This run uses the IHP SG13G2 PDK with a modified .lib file. The gates' delay, capacitance and power values were changed, so the results differ from those of the original IHP SG13G2. The other PDK files (.lef, .gds, wire RC) are unchanged.

File: config.mk
export PLATFORM = ihp-sg13g2
export DESIGN_NAME = snax_reshuffler_feed_buffer
export DESIGN_NICKNAME = d
export VERILOG_FILES = /design/src/rtl/snax_reshuffler_feed_buffer.sv
export SDC_FILE = /design/constraint.sdc
export NUM_CORES = 2
export LEC_CHECK = 0
export BUFFER_PORTS_ARGS = -buffer_cell sg13g2_buf_4
export CORE_MARGIN = 22
export CORE_UTILIZATION = 58
export CTS_CLUSTER_SIZE = 7
export DETAILED_ROUTE_END_ITERATION = 8
export LIB_FILES = /design/modified/sg13g2_stdcell_typ_1p20V_25C.lib
export MAX_ROUTING_LAYER = Metal4
export PLACE_DENSITY = 0.82
export SLEW_MARGIN = 20
export SYNTH_ARGS = -nofsm -noshare
export SYNTH_HDL_FRONTEND = slang
export SYNTH_SLANG_ARGS = --single-unit
File: constraint.sdc
create_clock -name clock -period 62.6 [get_ports clock]
set_input_delay 3.13 -clock clock [delete_from_list [all_inputs] [get_ports clock]]
set_output_delay 3.13 -clock clock [all_outputs]
set_load 0.05 [all_outputs]
File: src/rtl/snax_reshuffler_feed_buffer.sv
// snax_reshuffler_feed_buffer: job-gated elastic FIFO from the streamer to the data reshuffler.
// Ports:
//   clock, reset                   clock and asynchronous active-high reset
//   in_data_i/in_valid_i/in_ready_o    beat stream from the streamer
//   out_data_o/out_valid_o/out_ready_i beat stream to the reshuffler
//   ctrl_beats_i/ctrl_valid_i/ctrl_ready_o  job length CSR write
//   busy_o, beat_count_o, stall_count_o     read-only status CSRs
module snax_reshuffler_feed_buffer #(
    parameter int DataWidth = 512,
    parameter int Depth     = 4,
    parameter int CntWidth  = 32
) (
    input  logic                 clock,
    input  logic                 reset,
    input  logic [DataWidth-1:0] in_data_i,
    input  logic                 in_valid_i,
    output logic                 in_ready_o,
    output logic [DataWidth-1:0] out_data_o,
    output logic                 out_valid_o,
    input  logic                 out_ready_i,
    input  logic [CntWidth-1:0]  ctrl_beats_i,
    input  logic                 ctrl_valid_i,
    output logic                 ctrl_ready_o,
    output logic                 busy_o,
    output logic [CntWidth-1:0]  beat_count_o,
    output logic [CntWidth-1:0]  stall_count_o
);
    localparam int AW = $clog2(Depth);
    localparam int OW = AW + 1;

    typedef enum logic {IDLE, RUN} state_t;

    state_t                state, state_next;
    logic [DataWidth-1:0]  mem [Depth];
    logic [AW-1:0]         wr_ptr, rd_ptr;
    logic [OW-1:0]         count;
    logic [CntWidth-1:0]   rem_in, rem_out, beat_cnt, stall_cnt;
    logic                  push, pop, stall, ctrl_fire;

    // Ready depends only on registered occupancy: no write-through when full.
    assign in_ready_o    = (state == RUN) && (rem_in != '0) && (count != OW'(Depth));
    assign out_valid_o   = count != '0;
    assign out_data_o    = mem[rd_ptr];
    assign ctrl_ready_o  = state == IDLE;
    assign busy_o        = state == RUN;
    assign beat_count_o  = beat_cnt;
    assign stall_count_o = stall_cnt;
    assign push          = in_valid_i && in_ready_o;
    assign pop           = out_valid_o && out_ready_i;
    assign stall         = (state == RUN) && out_valid_o && !out_ready_i;
    assign ctrl_fire     = ctrl_ready_o && ctrl_valid_i;

    always_comb begin
        state_next = state;
        if (state == IDLE && ctrl_fire && ctrl_beats_i != '0)
            state_next = RUN;
        // Every pushed beat precedes its pop, so the FIFO is empty on the last pop.
        else if (state == RUN && pop && rem_out == CntWidth'(1))
            state_next = IDLE;
    end

    always_ff @(posedge clock or posedge reset) begin
        if (reset) begin
            state     <= IDLE;
            wr_ptr    <= '0;
            rd_ptr    <= '0;
            count     <= '0;
            rem_in    <= '0;
            rem_out   <= '0;
            beat_cnt  <= '0;
            stall_cnt <= '0;
            for (int i = 0; i < Depth; i++)
                mem[i] <= '0;
        end else begin
            state <= state_next;
            if (push) begin
                mem[wr_ptr] <= in_data_i;
                wr_ptr      <= wr_ptr + AW'(1);
            end
            if (pop)
                rd_ptr <= rd_ptr + AW'(1);
            count <= count + OW'(push) - OW'(pop);
            if (ctrl_fire) begin
                rem_in    <= ctrl_beats_i;
                rem_out   <= ctrl_beats_i;
                beat_cnt  <= '0;
                stall_cnt <= '0;
            end else begin
                if (push)
                    rem_in <= rem_in - CntWidth'(1);
                if (pop) begin
                    rem_out  <= rem_out - CntWidth'(1);
                    beat_cnt <= beat_cnt + CntWidth'(beat_cnt != '1);
                end
                if (stall)
                    stall_cnt <= stall_cnt + CntWidth'(stall_cnt != '1);
            end
        end
    end
endmodule

File: ihp-sg13g2_excerpts/config.mk
# From ihp-sg13g2/config.mk (excerpt)
# A value set with ?= is a default, which the design's own settings replace.
export DONT_USE_CELLS += \
sg13g2_lgcp_1 \
sg13g2_sighold \
sg13g2_slgcp_1 \
sg13g2_dfrbp_2
export IO_PLACER_V ?= Metal2
export IO_PLACER_H ?= Metal3
export MIN_ROUTING_LAYER    ?= Metal2
export MAX_ROUTING_LAYER    ?= Metal5
File: ihp-sg13g2_excerpts/tech.lef
# From ihp-sg13g2/lef/sg13g2_tech.lef (excerpt)
LAYER Metal2
  TYPE ROUTING ;
  DIRECTION VERTICAL ;
  PITCH 0.48 ;
  WIDTH 0.20 ;
END Metal2
LAYER Metal3
  TYPE ROUTING ;
  DIRECTION HORIZONTAL ;
  PITCH 0.42 ;
  WIDTH 0.20 ;
END Metal3
LAYER Metal4
  TYPE ROUTING ;
  DIRECTION VERTICAL ;
  PITCH 0.48 ;
  WIDTH 0.20 ;
END Metal4
LAYER Metal5
  TYPE ROUTING ;
  DIRECTION HORIZONTAL ;
  PITCH 0.42 ;
  WIDTH 0.20 ;
END Metal5
# From ihp-sg13g2/lef/sg13g2_stdcell.lef (excerpt)
SITE CoreSite
  CLASS CORE ;
  SIZE 0.48 BY 3.78 ;
END CoreSite
File: ihp-sg13g2_excerpts/setRC.tcl
# From ihp-sg13g2/setRC.tcl (excerpt)
# Resistance in kohm and capacitance in pF, per um of wire. Final timing uses extracted values instead.
set_layer_rc -layer Metal2 -resistance 2.53519E-03 -capacitance 1.69121E-04
set_layer_rc -layer Metal3 -resistance 1.54329E-03 -capacitance 1.82832E-04
set_layer_rc -layer Metal4 -resistance 6.31424E-04 -capacitance 1.66454E-04
set_layer_rc -layer Metal5 -resistance 6.84051E-04 -capacitance 8.57431E-05
set_wire_rc -signal -resistance 2.07259E-03 -capacitance 1.73072E-04
set_wire_rc -clock -resistance 2.48603E-03 -capacitance 1.44812E-04
File: ihp-sg13g2_excerpts/modified/cells.lib
/* modified .lib (not the original values) */
/* Excerpt of the modified library that the flow read. Cells: for some kinds of gate, the type with
   the most total area after synthesis. Some cells of the worst setup path after synthesis are
   included. Delay tables are given for some arcs of that path, cut to the rows and columns near its
   slews and loads. Of an arc's conditions, only those that set its delay on the path are kept.
   Further tables are examples, with their first few index points only. Other cells, attributes and
   tables are omitted. */
/* /design/modified/sg13g2_stdcell_typ_1p20V_25C.lib (modified) */
library (sg13g2_stdcell_typ_1p20V_25C) {
  delay_model : table_lookup;
  capacitive_load_unit (1,pf);
  leakage_power_unit : "1pW";
  time_unit : "1ns";
  voltage_unit : "1V";
  nom_voltage : 1.2;
  power_lut_template (POWER_7x7ds1) {
    variable_1 : input_transition_time;
    variable_2 : total_output_net_capacitance;
  }
  lu_table_template (TIMING_DELAY_7x7ds1) {
    variable_1 : input_net_transition;
    variable_2 : total_output_net_capacitance;
  }
  power_lut_template (passive_POWER_7x1ds1) {
    variable_1 : input_transition_time;
  }
  cell (sg13g2_a21oi_1) {
    area : 9.072;
    cell_leakage_power : 122.49;
    pin (Y) {
      direction : "output";
      function : "!((A1*A2)+B1)";
      timing () {
        related_pin : "A1";
        timing_sense : negative_unate;
        timing_type : combinational;
        cell_rise (TIMING_DELAY_7x7ds1) {
          index_1 ("0.0186, 0.0966, 0.174");
          index_2 ("0.001, 0.0234, 0.039");
          values ( \
            "0.03659, 0.139388, 0.209614", \
            "0.0566653, 0.164706, 0.235263", \
            "0.0676545, 0.185993, 0.257447" \
          );
        }
      }
    }
    pin (A1) {
      direction : "input";
      capacitance : 0.00274267;
    }
    pin (A2) {
      direction : "input";
      capacitance : 0.00277504;
    }
    pin (B1) {
      direction : "input";
      capacitance : 0.00261924;
    }
  }
  cell (sg13g2_and2_1) {
    area : 9.072;
    cell_leakage_power : 189.902;
    pin (X) {
      direction : "output";
      function : "(A*B)";
    }
    pin (A) {
      direction : "input";
      capacitance : 0.00226288;
    }
    pin (B) {
      direction : "input";
      capacitance : 0.00225715;
    }
  }
  cell (sg13g2_and4_1) {
    area : 14.5152;
    pin (X) {
      direction : "output";
      function : "(A*B*C*D)";
      timing () {
        related_pin : "D";
        timing_sense : positive_unate;
        timing_type : combinational;
        cell_rise (TIMING_DELAY_7x7ds1) {
          index_1 ("0.174, 0.3294");
          index_2 ("0.001, 0.0234, 0.039");
          values ( \
            "0.161806, 0.234283, 0.273317", \
            "0.188948, 0.263756, 0.303476" \
          );
        }
      }
    }
    pin (A) {
      direction : "input";
      capacitance : 0.0021091;
    }
    pin (B) {
      direction : "input";
      capacitance : 0.00222125;
    }
    pin (C) {
      direction : "input";
      capacitance : 0.00221716;
    }
    pin (D) {
      direction : "input";
      capacitance : 0.00222424;
    }
  }
  cell (sg13g2_buf_1) {
    area : 7.2576;
    cell_leakage_power : 130.174;
    pin (X) {
      direction : "output";
      function : "A";
      internal_power () {
        related_pin : "A";
        rise_power (POWER_7x7ds1) {
          index_1 ("0.0186, 0.0966");
          index_2 ("0.001, 0.0234, 0.039");
          values ( \
            "0.00800019, 0.00857419, 0.00855945", \
            "0.00762027, 0.00809075, 0.00819827" \
          );
        }
      }
    }
    pin (A) {
      direction : "input";
      capacitance : 0.00169754;
    }
  }
  cell (sg13g2_buf_4) {
    area : 14.5152;
    pin (X) {
      direction : "output";
      function : "A";
      timing () {
        related_pin : "A";
        timing_sense : positive_unate;
        timing_type : combinational;
        cell_fall (TIMING_DELAY_7x7ds1) {
          index_1 ("0.0186, 0.0966");
          index_2 ("0.001, 0.0936");
          values ( \
            "0.0455846, 0.0924516", \
            "0.0728869, 0.12049" \
          );
        }
      }
    }
    pin (A) {
      direction : "input";
      capacitance : 0.00277661;
    }
  }
  cell (sg13g2_buf_8) {
    area : 23.5872;
    pin (X) {
      direction : "output";
      function : "A";
      timing () {
        related_pin : "A";
        timing_sense : positive_unate;
        timing_type : combinational;
        cell_rise (TIMING_DELAY_7x7ds1) {
          index_1 ("0.0186, 0.0966");
          index_2 ("0.001, 0.1872");
          values ( \
            "0.0407854, 0.093959", \
            "0.0683853, 0.122417" \
          );
        }
      }
    }
    pin (A) {
      direction : "input";
      capacitance : 0.00642433;
    }
  }
  cell (sg13g2_dfrbpq_1) {
    area : 48.9888;
    cell_leakage_power : 745.353;
    pin (Q) {
      direction : "output";
      function : "IQ";
      timing () {
        related_pin : "CLK";
        timing_sense : non_unate;
        timing_type : rising_edge;
        cell_rise (TIMING_DELAY_7x7ds1) {
          index_1 ("0.0186, 0.0966, 0.174");
          index_2 ("0.001, 0.0234");
          values ( \
            "0.165691, 0.234849", \
            "0.205516, 0.275284", \
            "0.232725, 0.302365" \
          );
        }
      }
    }
    pin (CLK) {
      direction : "input";
      capacitance : 0.00285277;
      internal_power () {
        rise_power (passive_POWER_7x1ds1) {
          index_1 ("0.0186, 0.0966, 0.174");
          values ( \
            "0.0104945, 0.0101275, 0.0101526" \
          );
        }
      }
    }
    pin (D) {
      direction : "input";
      capacitance : 0.00146221;
    }
    pin (RESET_B) {
      direction : "input";
      capacitance : 0.00523926;
    }
    ff (IQ,IQN) {
      clear : "RESET_B'";
      clocked_on : "CLK";
      next_state : "D";
    }
  }
  cell (sg13g2_inv_1) {
    area : 5.4432;
    cell_leakage_power : 95.1348;
    pin (Y) {
      direction : "output";
      function : "!(A)";
      timing () {
        related_pin : "A";
        timing_sense : negative_unate;
        timing_type : combinational;
        cell_rise (TIMING_DELAY_7x7ds1) {
          index_1 ("0.0186, 0.0966, 0.174");
          index_2 ("0.001, 0.0234");
          values ( \
            "0.0228268, 0.0942356", \
            "0.0442151, 0.141391", \
            "0.0548998, 0.178743" \
          );
        }
      }
    }
    pin (A) {
      direction : "input";
      capacitance : 0.00246601;
    }
  }
  cell (sg13g2_mux2_1) {
    area : 18.144;
    cell_leakage_power : 431.093;
    pin (X) {
      direction : "output";
      function : "(!S*A0)+(S*A1)";
      timing () {
        related_pin : "S";
        timing_sense : negative_unate;
        timing_type : combinational;
        when : "(A0 * !A1)";
        cell_fall (TIMING_DELAY_7x7ds1) {
          index_1 ("0.0186, 0.0966, 0.174");
          index_2 ("0.001, 0.0234, 0.039");
          values ( \
            "0.138607, 0.204684, 0.240811", \
            "0.171992, 0.237997, 0.274246", \
            "0.193266, 0.259153, 0.295551" \
          );
        }
      }
      internal_power () {
        related_pin : "S";
        rise_power (POWER_7x7ds1) {
          index_1 ("0.0186, 0.0966");
          index_2 ("0.001, 0.0234, 0.039");
          values ( \
            "0.00853216, 0.00888993, 0.00891578", \
            "0.0084463, 0.00878593, 0.00884082" \
          );
        }
      }
    }
    pin (A0) {
      direction : "input";
      capacitance : 0.0020298;
    }
    pin (A1) {
      direction : "input";
      capacitance : 0.00210577;
    }
    pin (S) {
      direction : "input";
      capacitance : 0.00368673;
    }
  }
  cell (sg13g2_nand2_1) {
    area : 7.2576;
    cell_leakage_power : 107.244;
    pin (Y) {
      direction : "output";
      function : "!(A*B)";
    }
    pin (A) {
      direction : "input";
      capacitance : 0.00282821;
    }
    pin (B) {
      direction : "input";
      capacitance : 0.00291856;
    }
  }
  cell (sg13g2_nand2_2) {
    area : 10.8864;
    pin (Y) {
      direction : "output";
      function : "!(A*B)";
      timing () {
        related_pin : "A";
        timing_sense : negative_unate;
        timing_type : combinational;
        cell_fall (TIMING_DELAY_7x7ds1) {
          index_1 ("0.0186, 0.0966, 0.174");
          index_2 ("0.001, 0.0468");
          values ( \
            "0.0219296, 0.101505", \
            "0.0384447, 0.134209", \
            "0.0477629, 0.162616" \
          );
        }
      }
    }
    pin (A) {
      direction : "input";
      capacitance : 0.00547979;
    }
    pin (B) {
      direction : "input";
      capacitance : 0.00559887;
    }
  }
  cell (sg13g2_nor2_1) {
    area : 7.2576;
    cell_leakage_power : 106.971;
    pin (Y) {
      direction : "output";
      function : "!(A+B)";
    }
    pin (A) {
      direction : "input";
      capacitance : 0.00307109;
    }
    pin (B) {
      direction : "input";
      capacitance : 0.00294825;
    }
  }
  cell (sg13g2_nor4_1) {
    area : 10.8864;
    pin (Y) {
      direction : "output";
      function : "!(A+B+C+D)";
      timing () {
        related_pin : "C";
        timing_sense : negative_unate;
        timing_type : combinational;
        cell_rise (TIMING_DELAY_7x7ds1) {
          index_1 ("0.0186, 0.0966, 0.174");
          index_2 ("0.001, 0.0234");
          values ( \
            "0.0986077, 0.368193", \
            "0.122782, 0.394291", \
            "0.139932, 0.419017" \
          );
        }
      }
    }
    pin (A) {
      direction : "input";
      capacitance : 0.00301662;
    }
    pin (B) {
      direction : "input";
      capacitance : 0.00303303;
    }
    pin (C) {
      direction : "input";
      capacitance : 0.00300205;
    }
    pin (D) {
      direction : "input";
      capacitance : 0.00286092;
    }
  }
  cell (sg13g2_o21ai_1) {
    area : 9.072;
    cell_leakage_power : 212.755;
    pin (Y) {
      direction : "output";
      function : "!((A1+A2)*B1)";
      timing () {
        related_pin : "A1";
        timing_sense : negative_unate;
        timing_type : combinational;
        cell_rise (TIMING_DELAY_7x7ds1) {
          index_1 ("0.0186, 0.0966");
          index_2 ("0.001, 0.0234, 0.039");
          values ( \
            "0.0481259, 0.161011, 0.238308", \
            "0.0686508, 0.184343, 0.261844" \
          );
        }
      }
    }
    pin (A1) {
      direction : "input";
      capacitance : 0.00293325;
    }
    pin (A2) {
      direction : "input";
      capacitance : 0.00290632;
    }
    pin (B1) {
      direction : "input";
      capacitance : 0.00279238;
    }
  }
  cell (sg13g2_or3_1) {
    area : 12.7008;
    cell_leakage_power : 197.515;
    pin (X) {
      direction : "output";
      function : "(A+B+C)";
      timing () {
        related_pin : "A";
        timing_sense : positive_unate;
        timing_type : combinational;
        cell_rise (TIMING_DELAY_7x7ds1) {
          index_1 ("0.0186, 0.0966, 0.174");
          index_2 ("0.001, 0.0234");
          values ( \
            "0.0522907, 0.10708", \
            "0.085408, 0.140516", \
            "0.107924, 0.163916" \
          );
        }
      }
    }
    pin (A) {
      direction : "input";
      capacitance : 0.0018419;
    }
    pin (B) {
      direction : "input";
      capacitance : 0.00179462;
    }
    pin (C) {
      direction : "input";
      capacitance : 0.00170619;
    }
  }
  cell (sg13g2_xnor2_1) {
    area : 14.5152;
    cell_leakage_power : 383.691;
    pin (Y) {
      direction : "output";
      function : "!(A^B)";
      timing () {
        related_pin : "A";
        timing_sense : non_unate;
        timing_type : combinational;
        cell_rise (TIMING_DELAY_7x7ds1) {
          index_1 ("0.0186, 0.0966, 0.174");
          index_2 ("0.001, 0.0234");
          values ( \
            "0.0495005, 0.169638", \
            "0.0745634, 0.198911", \
            "0.090133, 0.224194" \
          );
        }
      }
    }
    pin (A) {
      direction : "input";
      capacitance : 0.00567801;
    }
    pin (B) {
      direction : "input";
      capacitance : 0.00513919;
    }
  }
}
(results with the modified .lib)
* Word level (Yosys, flattened, before mapping)
Index checks and enable logic that the tools add are counted.
** Storage, ports and cells
- Input bits :: 549
- Bits in registers :: 2184
- Logic and storage cells :: 66
** Cells by class
- Reduce and logical (&&, ||, !) cells :: 20
- Mux-type cells :: 16
- $add $sub $neg :: 8
- Bitwise logic cells :: 3
- Equality and inequality tests :: 4
- Magnitude comparators :: 3
** Operators by type and width (number)
- $bwmux 2048 :: 1
- $mux 512 :: 3
- $bmux 512 s2 :: 1
- $demux 512 s2 :: 1
- $mux 32 :: 8
- $add 32x1->32 :: 2
- $ne 32x32->1 const B :: 2
- $reduce_bool 32->1 :: 2
- $sub 32x1->32 const B :: 2
- $eq 32x1->1 const B :: 1
- $logic_and 1x1->1 :: 12
- $reduce_bool 2->1 :: 4
- $ge 3x3->1 const B :: 2
- $not 2->3 :: 2
- $add 2x1->2 const B :: 2
- $add 3x1->3 :: 1
- $lt 3x1->1 const B :: 1
- $ne 3x3->1 const B :: 1
- $reduce_bool 3->1 :: 1
- $sub 3x1->3 :: 1
- $mux 1 :: 2
- $logic_not 1->1 :: 1
- $not 1->1 :: 1

* Depth between registers and ports, before layout
- Word-level depth :: 6
- Mapped depth :: 14
- Depth with buffers taken out :: 7

* Least setup slack after synthesis
Ideal clock, no wire load.
- Path type :: input to register
- Start :: input port out_ready_i
- End :: register stall_cnt[25] (netlist: stall_count_o[25])
- Setup time :: 0.129 ns
- Stages :: 8
- Arrival :: 4.011 ns
- Slack :: 58.459 ns
- Required time :: 62.471 ns
- Path through :: buf_4 > nand2b_1 > nor4_1 > and4_1 > buf_8 > nand2_2 > nor3_1 > mux2_1
** Between the ends
- Cells in the longest elaborated chain, start to end :: 3
** RTL lines
- start, declared :: line 20 : input logic out_ready_i,
- $logic_not 1->1 :: line 50 : assign stall = (state == RUN) && out_valid_o && !out_ready_i;
- $logic_and 1x1->1 :: line 50
- $reduce_bool 2->1 (no source line)
- end signal, assigned :: line 96 : stall_cnt <= stall_cnt + CntWidth'(stall_cnt != '1);
- end, declared :: line 37 : logic [CntWidth-1:0] rem_in, rem_out, beat_cnt, stall_cnt;
Every way passes these cells.
A chain may end at the register's enable or synchronous reset.

* Worst setup path in the final report
- Start :: register rd_ptr[1]
- End :: output port out_data_o[109]
** Between the ends
- Cells in the longest elaborated chain, start to end :: 4
** RTL lines
- start, declared :: line 35 : logic [AW-1:0] wr_ptr, rd_ptr;
- start signal, assigned :: line 81 : rd_ptr <= rd_ptr + AW'(1);
- $not 2->3 (implied by the code) :: line 43 : assign out_data_o = mem[rd_ptr];
- $bmux 512 s2 :: line 43
- $mux 512 (implied by the code) (2 in a row) :: line 43
- end, declared :: line 18 : output logic [DataWidth-1:0] out_data_o,
Every way passes these cells. The select of a mux whose other input is x is not followed.

* Use of the excerpt's cells after synthesis
** Cells by type
- dfrbpq_1 :: number 2184, total area 106991.5 um2
- mux2_1 :: number 2057, total area 37322.2 um2
- buf_1 :: number 756, total area 5486.7 um2
- buf_8 :: number 132, total area 3113.5 um2
- buf_4 :: number 53, total area 769.3 um2
- xnor2_1 :: number 46, total area 667.7 um2
- nor2_1 :: number 82, total area 595.1 um2
- a21oi_1 :: number 58, total area 526.2 um2
- o21ai_1 :: number 55, total area 499.0 um2
- nand2_1 :: number 64, total area 464.5 um2
- nor4_1 :: number 28, total area 304.8 um2
- or3_1 :: number 13, total area 165.1 um2
- inv_1 :: number 30, total area 163.3 um2
- and2_1 :: number 17, total area 154.2 um2
- and4_1 :: number 10, total area 145.2 um2
- nand2_2 :: number 2, total area 21.8 um2
- other types (21) :: number 823, total area 25176.4 um2
- all cells :: number 6410, total area 182566.5 um2

* Cell delays on the worst setup path before layout
Ideal clock, no wire load.
** Start of the path
- Path type :: input to register
- Arrival at the input port :: 3.1300 ns
** Arc by arc
- buf_4 :: arc A -> X, edge in and out fall -> fall, input transition 0.0000 ns, fanout 10, load capacitance 0.0254 pF, cell delay 0.0514 ns
- nand2b_1 :: arc A_N -> Y, edge in and out fall -> fall, input transition 0.0245 ns, fanout 3, load capacitance 0.0087 pF, cell delay 0.0776 ns
- nor4_1 :: arc C -> Y, edge in and out fall -> rise, input transition 0.0521 ns, fanout 3, load capacitance 0.0084 pF, cell delay 0.1982 ns
- and4_1 :: arc D -> X, edge in and out rise -> rise, input transition 0.2039 ns, fanout 1, load capacitance 0.0065 pF, cell delay 0.1850 ns
- buf_8 :: arc A -> X, edge in and out rise -> rise, input transition 0.0464 ns, fanout 10, load capacitance 0.0321 pF, cell delay 0.0595 ns
- nand2_2 :: arc A -> Y, edge in and out rise -> fall, input transition 0.0223 ns, fanout 6, load capacitance 0.0156 pF, cell delay 0.0482 ns
- nor3_1 :: arc C -> Y, edge in and out fall -> rise, input transition 0.0494 ns, fanout 1, load capacitance 0.0037 pF, cell delay 0.0904 ns
- mux2_1 :: arc S -> X, edge in and out rise -> fall, input transition 0.0913 ns, fanout 1, load capacitance 0.0015 pF, cell delay 0.1711 ns
** At the end point
- Arrival :: 4.0114 ns
- Required time :: 62.4705 ns
- Slack :: 58.4591 ns

(results with the modified .lib)
==> impl_metrics.env <==
export IMPL_overflow=0
export IMPL_rows=148
export IMPL_worst_setup_path_end_kind="output port"
export IMPL_numCtsBuffers=393
export IMPL_worstSetupPathDepth=9
export IMPL_metal2Wirelength_um=196000
export IMPL_insertion_delay_ps=300
export IMPL_finalSetupViolations=0
export IMPL_finalCriticalPeriod_ps=5730
export IMPL_grt_setup_unrepaired="no"
export IMPL_leakage_nw=15800
export IMPL_timing_final_crit_share=0.0916
export IMPL_number_of_endpoints_with_negative_hold_slack_in_the_final_report=0
export IMPL_portion_of_synthesized_cell_area_occupied_by_the_leading_cell_type=0.586
export IMPL_via_count_of_the_first_global_routing_pass=64100
export IMPL_num_tap_cells=0
export IMPL_max_slew_worst_pin_slew_ps=640
export IMPL_cp_slowest_cell="sg13g2_dfrbpq_1"
export IMPL_worst_slack_ps=56870
export IMPL_synth_cell_type_count=37
export IMPL_grt_first_pass_wirelength_um=546000
export IMPL_status="finished with violations"
export IMPL_dp_worst_setup_slack_ps=56960
export IMPL_wirelength_um=374000
export IMPL_ir_drop_uv=598
export IMPL_crit_arrival_ps=2600
export IMPL_drt_wirelength_per_cell_um=47.8
export IMPL_detailed_place_area_sq_mm=0.193
export IMPL_worstPathCellList="buf_1 -> buf_1 -> buf_1 -> buf_1 -> buf_1 -> buf_1 -> buf_1 -> mux4_1 -> buf_4"
export IMPL_ctsResizeCount=0
export IMPL_critPathKind="reg -> out"
export IMPL_antenna_cells=0
export IMPL_synth_area_leader_cell="sg13g2_dfrbpq_1"
export IMPL_final_max_slew_viol_count=0
export IMPL_routabilityCongestion=0.793
export IMPL_cp_slowest_stage_delay_ps=380
export IMPL_drcViolationCount=0
export IMPL_timing_clock_skew_ps=13.6
export IMPL_crit_required_ps=59470
export IMPL_vias=57900
export IMPL_postSynthCellCount=6410
export IMPL_antenna_found_initial=1
export IMPL_die_w_um=605
export IMPL_postCtsSetupBuffers=0
export IMPL_die_height_um=605
export IMPL_synth_to_final_area_change_pct=15.7
export IMPL_reg2reg_slack_ps=59530
export IMPL_rr_endpoint="mem[1616]"
export IMPL_regToRegStartpoint="rem_in[5]"
export IMPL_total_power_mw=7.12
export IMPL_synthesis_area_sq_mm=0.183
export IMPL_dieArea_sq_mm=0.366
export IMPL_syn_avg_cell_area_sq_um=28.5
export IMPL_synth_top_cells_by_area="sg13g2_dfrbpq_1 (59%), sg13g2_mux2_1 (20%), sg13g2_mux4_1 (11%)"
export IMPL_clk_root_buffer_cell="sg13g2_buf_16"
export IMPL_metal3WireLength_um=169000
export IMPL_ys_seq_elements=2184
export IMPL_cts_sinks=2184
export IMPL_post_route_cells_drive_above_1_share=0.197
export IMPL_worst_path_most_repeated_cell="sg13g2_buf_1"
export IMPL_ys_seq_area_frac=0.586
export IMPL_path_max_fanout=8
export IMPL_grt_usage=0.175
export IMPL_first_iter_violations=2989
export IMPL_cts_hold_buffers=0
export IMPL_routed_via_density=7.41
export IMPL_p_per_area_mw_per_mm2=33.7
export IMPL_clk_pin_slew_worst_paths_ps=20
export IMPL_route_antenna_remaining_nets=0
export IMPL_design_portCount=1129
export IMPL_setup_worst_path_start_class="register"
export IMPL_buffers_inverters_on_critical_path=8
export IMPL_initial_utilization=0.582
export IMPL_drv_fanout=1
export IMPL_floorplan_core_area_sq_mm=0.314
export IMPL_hold_class="reg -> reg"
export IMPL_slew_headroom=0.745
export IMPL_max_freq_mhz=174
export IMPL_grt_max_degree=17
export IMPL_metal4_wirelength_um=9440
export IMPL_port_buffer_count=1128
export IMPL_postSynth_topFlopCell="sg13g2_dfrbpq_1"
export IMPL_maxCapViolCount=0
export IMPL_yosysWarningCount=1
export IMPL_ctsLongestPathBuffers=4
export IMPL_crit_end="out_data_o[109]"
export IMPL_ys_top_cells_by_count="sg13g2_dfrbpq_1 (2184), sg13g2_mux2_1 (2057), sg13g2_buf_1 (756)"
export IMPL_drtPass1Iterations=5
export IMPL_htreeDepth=6
export IMPL_cts_tree="built"
export IMPL_mappedNetlistNets=6959
export IMPL_violations="fanout limit"
export IMPL_r2r_cells=17
export IMPL_dominant_cell_by_count_in_the_synthesized_netlist="sg13g2_dfrbpq_1"
export IMPL_fin_setup_tns_ps=0
export IMPL_final_cell_area_sq_mm=0.211
export IMPL_nets=8364
export IMPL_critical_path_top_delay_family="buffers and inverters"
export IMPL_place_detailed_hpwl_um=288000
export IMPL_critical_path_startpoint="rd_ptr[1]"
==> worst min path at each step <==
stage | startpoint | endpoint | cells after the start
floorplan | rem_in[24] | rem_in[24] | 2
global route | rem_in[27] | rem_in[27] | 2
CTS | rem_in[24] | rem_in[24] | 2
detailed placement | rem_in[24] | rem_in[24] | 2
global placement | rem_in[24] | rem_in[24] | 2
finish | rem_in[27] | rem_in[27] | 2
==> cell type report <==
class / count / area [sq um]
fillers: 12100 / 102000
multi-input cells: 3164 / 62800
inverters: 31 / 171
flip-flops and latches: 2184 / 107000
clock buffers: 401 / 18200
repair buffers: 2041 / 23000
==> layer usage <==
| metal | GRT usage | part of all wire |
|---|---|---|
| Metal2 | 0.307 | 0.52 |
| Metal3 | 0.206 | 0.45 |
| Metal4 | 0.00468 | 0.025 |
| Metal5 | - | 0 |
==> registers in the layout, summed over array words and instances, names as in the netlist <==
name / cells
rem_in: 32
rd_ptr: 2
beat_count_o: 32
count: 3
mem: 2048
busy_o: 1
wr_ptr: 2
stall_count_o: 32
rem_out: 32
==> cell families (layout without fill, tap and decap cells) <==
family / count (synthesis) / after routing / share of synthesized area
compound gates: 125 / 125 / 0.00641
flops: 2184 / 2184 / 0.586
simple gates: 390 / 390 / 0.0201
buf+inv: 1062 / 2473 / 0.0698
mux: 2569 / 2569 / 0.311
xor+xnor: 80 / 80 / 0.00636
==> worst min-delay path, stage by stage (launching register included) <==
cell	delay, ps
sg13g2_dfrbpq_1	190
sg13g2_nand2_1	30
sg13g2_o21ai_1	40
==> cell usage in the layout, fill, tap and decap left out, drive strengths merged, types with 7 or more instances in the layout <==
cell and n:
or3 13, or2 8, nor4 34, xnor2 46, dfrbpq 2184, mux2 2057
inv 31, nor3 40, nand3 44, buf 2442, and2 17, nand4 35
nor2 83, nor2b 13, a21oi 58, nand2 66, and4 10, mux4 512
and3 7, nand2b 9, xor2 34, o21ai 55
==> where the power goes <==
part	switching [mW]	total (mW)	internal, mW
clock	0.406	1.72	1.31
sequential	0.212	2.90	2.69
combinational	1.21	2.50	1.29
==> per-stage QoR <==
step,hold slack [ps],instances,util
2_1_floorplan,261,6410,-
3_3_place_gp,271,7420,0.615
3_5_place_dp,279,7420,0.615
4_1_cts,287,7821,0.673
5_1_grt,299,7821,0.673
6_report,292,7821,0.673
Note: power is estimated with default switching activity, not from simulation.
